==> config.mk <==
export PLATFORM = ihp-sg13g2
export DESIGN_NAME = dpram_wpack
export DESIGN_NICKNAME = d
export VERILOG_FILES = /design/src/rtl/dpram_wpack.sv
export SDC_FILE = /design/constraint.sdc
export NUM_CORES = 1
export LEC_CHECK = 0
export BUFFER_PORTS_ARGS = -buffer_cell sg13g2_buf_2
export CELL_PAD_IN_SITES_DETAIL_PLACEMENT = 1
export CELL_PAD_IN_SITES_GLOBAL_PLACEMENT = 1
export CORE_MARGIN = 17
export CORE_UTILIZATION = 50
export CTS_CLUSTER_DIAMETER = 200
export DETAILED_ROUTE_END_ITERATION = 8
export GPL_ROUTABILITY_DRIVEN = 0
export PLACE_DENSITY_LB_ADDON = 0.1
export SLEW_MARGIN = 20
export SYNTH_ARGS = -nofsm -noshare
export SYNTH_HDL_FRONTEND = slang
export SYNTH_SLANG_ARGS = --single-unit
==> constraint.sdc <==
create_clock -name clk -period 6 [get_ports clk]
set_input_delay 1.5 -clock clk [delete_from_list [all_inputs] [get_ports clk]]
set_output_delay 1.5 -clock clk [all_outputs]
set_load 0.05 [all_outputs]
==> src/rtl/dpram_wpack.sv <==
// Fill stage for the 128x32 byte-enabled tile buffer: packs an int8 valid/ready
// stream little-endian into 32-bit words and writes them through port A.
module dpram_wpack #(
   parameter int AW = 7,
   parameter int LW = 8
) (
   input  logic          clk,
   input  logic          rst,
   input  logic          start,
   input  logic [AW-1:0] base_addr,
   input  logic [LW-1:0] len_words,
   input  logic [7:0]    s_data,
   input  logic          s_valid,
   input  logic          s_last,
   output logic          s_ready,
   output logic [3:0]    wea,
   output logic [AW-1:0] addra,
   output logic [31:0]   dina,
   output logic          busy,
   output logic          done,
   output logic          short
);

   typedef enum logic [1:0] {IDLE, FILL, DONE} state_t;

   state_t          state, state_nxt;
   logic [AW-1:0]   base_q;
   logic [LW-1:0]   len_q;
   logic [LW-1:0]   wcnt;
   logic [1:0]      lane;
   logic [3:0][7:0] pack;
   logic            acc, commit, cnt_hit, job_end;

   function automatic logic [3:0] lane_mask(input logic [1:0] l);
      logic [3:0] m;
      case (l)
         2'd0:    m = 4'b0001;
         2'd1:    m = 4'b0011;
         2'd2:    m = 4'b0111;
         default: m = 4'b1111;
      endcase
      return m;
   endfunction

   // Lanes below l come from the packing register, lane l is the byte being
   // accepted now, lanes above stay zero so stale bytes never leak out.
   function automatic logic [31:0] pack_word(input logic [3:0][7:0] p,
                                             input logic [7:0] b,
                                             input logic [1:0] l);
      logic [31:0] w;
      w = '0;
      for (int k = 0; k < 4; k++) begin
         if (k < int'(l))
            w[8*k +: 8] = p[k];
         else if (k == int'(l))
            w[8*k +: 8] = b;
      end
      return w;
   endfunction

   assign acc     = s_valid & s_ready;
   assign cnt_hit = (wcnt + LW'(1)) == len_q;
   assign commit  = acc & ((lane == 2'd3) | s_last);
   assign job_end = commit & (s_last | cnt_hit);

   always_ff @(posedge clk or posedge rst) begin
      if (rst)
         state <= IDLE;
      else
         state <= state_nxt;
   end

   always_comb begin
      state_nxt = state;
      case (state)
         IDLE: if (start) state_nxt = (len_words == '0) ? DONE : FILL;
         FILL: if (job_end) state_nxt = DONE;
         DONE: state_nxt = IDLE;
         default: state_nxt = IDLE;
      endcase
   end

   always_comb begin
      s_ready = 1'b0;
      busy    = 1'b0;
      done    = 1'b0;
      case (state)
         FILL: begin
            s_ready = 1'b1;
            busy    = 1'b1;
         end
         DONE: begin
            busy = 1'b1;
            done = 1'b1;
         end
         default: ;
      endcase
   end

   // Accept stage: byte lands in its lane; a completed word is presented next cycle.
   always_ff @(posedge clk or posedge rst) begin
      if (rst) begin
         base_q <= '0;
         len_q  <= '0;
         wcnt   <= '0;
         lane   <= '0;
         pack   <= '0;
         short  <= 1'b0;
         wea    <= '0;
         addra  <= '0;
         dina   <= '0;
      end else begin
         wea <= '0;
         if (state == IDLE && start) begin
            base_q <= base_addr;
            len_q  <= len_words;
            wcnt   <= '0;
            lane   <= '0;
            short  <= 1'b0;
         end else if (acc) begin
            pack[lane] <= s_data;
            if (commit) begin
               wea   <= lane_mask(lane);
               dina  <= pack_word(pack, s_data, lane);
               addra <= base_q + wcnt[AW-1:0];
               lane  <= '0;
               wcnt  <= wcnt + LW'(1);
               if (job_end)
                  short <= s_last & ~cnt_hit;
            end else begin
               lane <= lane + 2'd1;
            end
         end
      end
   end

endmodule

## Word level (Yosys, flattened, before mapping)

Index checks and enable logic that the tools add are counted.

| storage, ports and cells | value |
|---|---|
| input port bits | 28 |
| word-level logic and storage cells | 86 |
| bits in registers | 103 |

| operators by class | value |
|---|---|
| multiplexer cells | 31 |
| add/sub/neg operators | 3 |
| reduce and logical (&&, ||, !) cells | 15 |
| equal/unequal tests | 11 |
| order comparisons | 5 |
| bitwise logic cells | 8 |

Operators by type and width:

| cell | count |
|---|---|
| $mux W8 | 11 |
| $bwmux W32 | 1 |
| $demux W8 S2 | 1 |
| $mux W2 | 6 |
| $mux W4 | 3 |
| $pmux W4 S3 | 1 |
| $add A8 B1 Y8 const B | 1 |
| $eq A8 B8 Y1 | 1 |
| $logic_not A8 Y1 | 1 |
| $add A7 B7 Y7 | 1 |
| $mux W1 | 7 |
| $eq A2 B2 Y1 const B | 3 |
| $logic_not A2 Y1 | 3 |
| $reduce_and A2 Y1 | 3 |
| $reduce_and A3 Y1 | 2 |
| $reduce_bool A2 Y1 | 3 |
| $and A1 B1 Y1 | 4 |
| $eq A2 B1 Y1 const B | 2 |
| $eq A2 B2 Y1 const A | 2 |
| $lt A1 B2 Y1 const A | 2 |
| $ne A2 B2 Y1 const B | 2 |
| $pmux W2 S2 | 1 |
| $lt A2 B3 Y1 const B | 1 |
| $add A2 B1 Y2 const B | 1 |
| 7 further kinds | 10 |

## Logic depth before layout (Yosys ltp)

| logic depth | value |
|---|---|
| depth in word-level cells | 9 |
| gate-level depth with buffers | 10 |
| mapped depth without buffers | 8 |

## Worst setup path after synthesis

No wires, ideal clock.

| timing path | value |
|---|---|
| path type | register to output |
| start point | reg state[1] |
| end point | out busy |
| stages on the path, launching flop included | 3 |
| setup slack | 3.658 ns |
| data arrival time | 0.842 ns |
| required time | 4.500 ns |
| cells stage by stage | dfrbpq_1 -> nor2b_1 -> or2_1 |

| between the ends | value |
|---|---|
| word-level cells in the longest chain between the ends | 3 |
| elaborated cells on any way between the ends | 4 |
| those cells by class | 2 x eq/ne; 1 x mux; 1 x reduce/logical |

RTL lines:

| element | RTL line | RTL |
|---|---|---|
| from (decl) | 26 | `state_t state, state_nxt;` |
| from (signal assigned) | 70 | `state <= state_nxt;` |
| $eq A2 B2 Y1 / $eq A2 B1 Y1 (equally long branches) | 87 | `case (state)` |
| $reduce_or A2 Y1 (no line) * | - |  |
| $mux W1 * | 87 |  |
| to (decl) | 19 | `output logic busy,` |

Every way passes the cells marked *; elsewhere a longest branch is shown, timed or not.

## Final worst setup path

| timing path | value |
|---|---|
| start point | in s_valid |
| end point | reg dina[2] |

| between the ends | value |
|---|---|
| word-level cells in the longest chain between the ends | 3 |

RTL lines:

| element | RTL line | RTL |
|---|---|---|
| from (decl) | 13 | `input logic s_valid,` |
| $and A1 B1 Y1 * | 61 | `assign acc = s_valid & s_ready;` |
| $and A1 B1 Y1 | 63 | `assign commit = acc & ((lane == 2'd3) \| s_last);` |
| $reduce_and A3 Y1 (no line) * | - |  |
| to (signal assigned) | 124 | `dina <= pack_word(pack, s_data, lane);` |
| to (decl) | 18 | `output logic [31:0] dina,` |

Marks and branches as above.
A chain may end at the register's enable or synchronous reset.

==> impl_summary.log <==
[metrics] max-slew violation count: 0
[metrics] Layout Cell Area excl Fill: 9360 um2
[metrics] number of max-fanout violations in the final report: 1
[metrics] Sink Count: 95
[metrics] number of nets in the layout: 586
[metrics] total design power: 2270 uW
[metrics] clock tree from TritonCTS: done
[metrics] total via count in the routed design: 3483
[metrics] worst slack, placed: 3.03 ns
[metrics] Synth Flop Type: sg13g2_dfrbpq_1
[metrics] area of the mapped netlist: 8350 um2
[metrics] number of input and output port buffers inserted: 74
[metrics] # Post-CTS Setup Buffers: 0
[metrics] minimum clock period: 2.64 ns
[metrics] power per unit of standard cell area: 242 nW/um2
[metrics] depth of the CTS H-tree: 4
[metrics] vias in the first global route: 3804
[metrics] Metal2 layer wirelength in the final routing: 7960 um
[metrics] cells resized by post-CTS repair: 0
[metrics] share of the clock period used by the worst path: 0.440
[metrics] source-to-sink clock delay at the later pin of the worst-skew pair: 0.34 ns
[metrics] cell area after placement: 8960 um2
[metrics] Overflow after GRT: 0
[metrics] Critical Path End Type: flop
[metrics] min-delay worst type: flop to flop
[metrics] routed length on Metal4: 94 um
[metrics] clock edge transition at the registers on the reported setup and hold paths: 0.04 ns
[metrics] smallest setup slack after layout: 3.36 ns
[metrics] total routed wirelength: 15500 um
[metrics] number of different library cells in the post-synthesis netlist: 32
[metrics] net switching power figure: 643 uW
[metrics] category of the critical setup timing path: input port to flop
[metrics] root cell of the clock tree: sg13g2_buf_4
[metrics] Max-Slew Margin vs Limit: 0.891
[metrics] total setup violations reported at the end of the flow: 0
[metrics] total clock buffers created by CTS: 17
[metrics] sequential power share: 0.554
[metrics] static leakage power: 0.421 uW
[metrics] switch share: 0.284
[metrics] number of detailed-route iterations in the first pass: 4
[metrics] net count after synthesis: 479
[metrics] internal power: 1620 uW
[metrics] CTS hold repair buffers: 0
[metrics] Wirelength per Cell: 27.8 um
[metrics] power share of the clock group: 0.156
[metrics] number of warnings printed during yosys synthesis: 1
[metrics] flip-flop and latch count after synthesis: 95
[metrics] skew final: 0.00903 ns
[metrics] first-pass GRT wire length: 24600 um
[metrics] failing checks: max-fanout violations
[metrics] number of antenna violations at the first check in global routing: 0
[metrics] number of top-level pins: 75
[metrics] final antenna-violating net count: 0
[metrics] combinational cell fraction of total power: 0.290
[metrics] worst slew pin tran: 0.272 ns
[metrics] outcome: complete, but fails checks
[metrics] vias per inst: 6.25
[metrics] Starting DRT DRC Count: 140
[metrics] Cells after Synth: 451
[metrics] number of maximum-capacitance violations: 0
[metrics] Data arrival, critical path: 2.85 ns
[metrics] Mapped Avg Cell Area: 18.5 um2
[metrics] n_taps: 0
[metrics] core area: 16000 um2
[metrics] maximum fanout count along the critical path: 8
[metrics] Die Footprint: 26600 um2
[metrics] Clock Tree Buf Depth: 2
[metrics] effective utilization at floorplan: 0.520
[metrics] Final Hold Violating Endpoints: 0
[metrics] maximum clock frequency: 379 MHz
[metrics] HPWL reported at the end of detailed placement: 12000 um
[metrics] area growth from synthesis to layout: 12.1%
[metrics] number of rows in the core area: 33
[metrics] share of synthesized area occupied by flip-flops and latches: 0.557
[metrics] vertical extent of the die: 163 um
[metrics] sum of negative setup slack: 0 ns
[metrics] unrepaired setup endpoints after global routing: no
[metrics] # diodes: 0
[metrics] required time of the critical path: 6.21 ns
[metrics] Metal3 wirelength from detailed routing: 7410 um
[metrics] remaining routing DRC violations: 0
[metrics] floorplan die width: 163 um
[metrics] Setup crit start kind: input port
[metrics] fraction of layout instances using a drive strength above 1: 0.171
[metrics] Total Routing Usage GR: 0.0810
[metrics] maximum number of pins on one net before global-route repair: 17
[metrics] Worst IR Drop VDD: 0.00317 V
[power by group through the flow]
stage          clock network, uW  logic (uW)  registers (uW)
6_report                     354         657            1250
5_1_grt                      382         717            1280
4_1_cts                      360         665            1260
3_5_place_dp                   0         662            1270
3_3_place_gp                   0         646            1260
2_1_floorplan                  0         352            1390
[worst max-delay path, cell delays in order]
cell and delay (ns):
sg13g2_buf_2 0.06, sg13g2_and2_1 0.15, sg13g2_nand2b_1 0.27, sg13g2_inv_8 0.06, sg13g2_buf_1 0.14, sg13g2_buf_1 0.19
sg13g2_buf_1 0.18, sg13g2_buf_1 0.18, sg13g2_nor2_1 0.06, sg13g2_a21oi_1 0.06
[area by class of cell]
class / count / area [um2]
clock buffers: 17 / 392
clock inverters: 1 / 5.44
fillers: 1022 / 6690
inverters: 27 / 160
multi-input cells: 297 / 3140
flip-flops and latches: 95 / 4650
repair buffers: 120 / 1010
[Yosys cell counts (8+ instances only)]
library cell      n  area share
sg13g2_inv_1     26       0.017
sg13g2_nor2_1    33       0.029
sg13g2_nand3_1   11       0.012
sg13g2_a21oi_1   43       0.047
sg13g2_buf_2     12       0.013
sg13g2_nor2b_1   13       0.014
sg13g2_nor3_1     9      0.0098
sg13g2_mux2_1    39       0.085
sg13g2_a221oi_1   8       0.014
sg13g2_nand2b_1   8      0.0087
sg13g2_xnor2_1   14       0.024
sg13g2_o21ai_1   44       0.048
sg13g2_buf_1     11      0.0096
sg13g2_nand2_1   42       0.037
sg13g2_dfrbpq_1  95        0.56
[layout by cell type (no fill, tap or decap), drive strengths merged, types with 4 or more instances in the layout]
cell type	count
a21o	4
a21oi	43
a221oi	8
and2	5
buf	137
dfrbpq	95
inv	28
mux2	40
nand2	42
nand2b	8
nand3	11
nor2	34
nor2b	13
nor3	9
nor4	4
o21ai	44
xnor2	14
xor2	5
[final timing paths]
check	depth (start not counted)	end	slack (ns)	startpoint
worst max-delay path	10	dina[2]$_DFFE_PP0P_	3.36	s_valid
worst min-delay path	2	addra[2]$_DFFE_PP0P_	0.28	addra[2]$_DFFE_PP0P_
worst max register to register	11	dina[2]$_DFFE_PP0P_	4.16	state[1]$_DFFE_PP0P_
worst min register to register	2	addra[2]$_DFFE_PP0P_	0.28	addra[2]$_DFFE_PP0P_
max in group asynchronous	5	addra[0]$_DFFE_PP0P_	3.72	rst
min in group asynchronous	2	pack[19]$_DFFE_PP0P_	1.53	rst
[layer usage]
metal	part of all wire	vias up	GRT usage
Metal1	-	1825	-
Metal3	0.48	28	0.136
Metal5	0	-	0
Metal4	0.0061	0	0
Metal2	0.51	1630	0.193
[per-stage QoR]
stage                     instances  utilization  hold WS [ns]
after floorplan                 451            -         0.283
after global placement          539        0.558         0.271
after detailed placement        539        0.558         0.278
after CTS                       557        0.583         0.288
after global routing            557        0.583         0.313
final                           557        0.583         0.285
[registers in the layout (all words and copies together), names as in the netlist]
name	flops
dina	32
pack	24
len_q	8
wcnt	8
addra	7
base_q	7
wea	4
lane	2
state	2
short	1
[cells by family (layout without fill, tap and decap cells)]
kind of cell	Yosys count	count (layout)	share of synthesized area
multiplexers	40	40	0.0871
flip-flops	95	95	0.557
AO/OA/AOI/OAI	102	102	0.118
XOR/XNOR	19	19	0.0330
buffers and inverters	59	165	0.0665
AND/OR/NAND/NOR	136	136	0.138
Power figures use the tool's default switching activity.
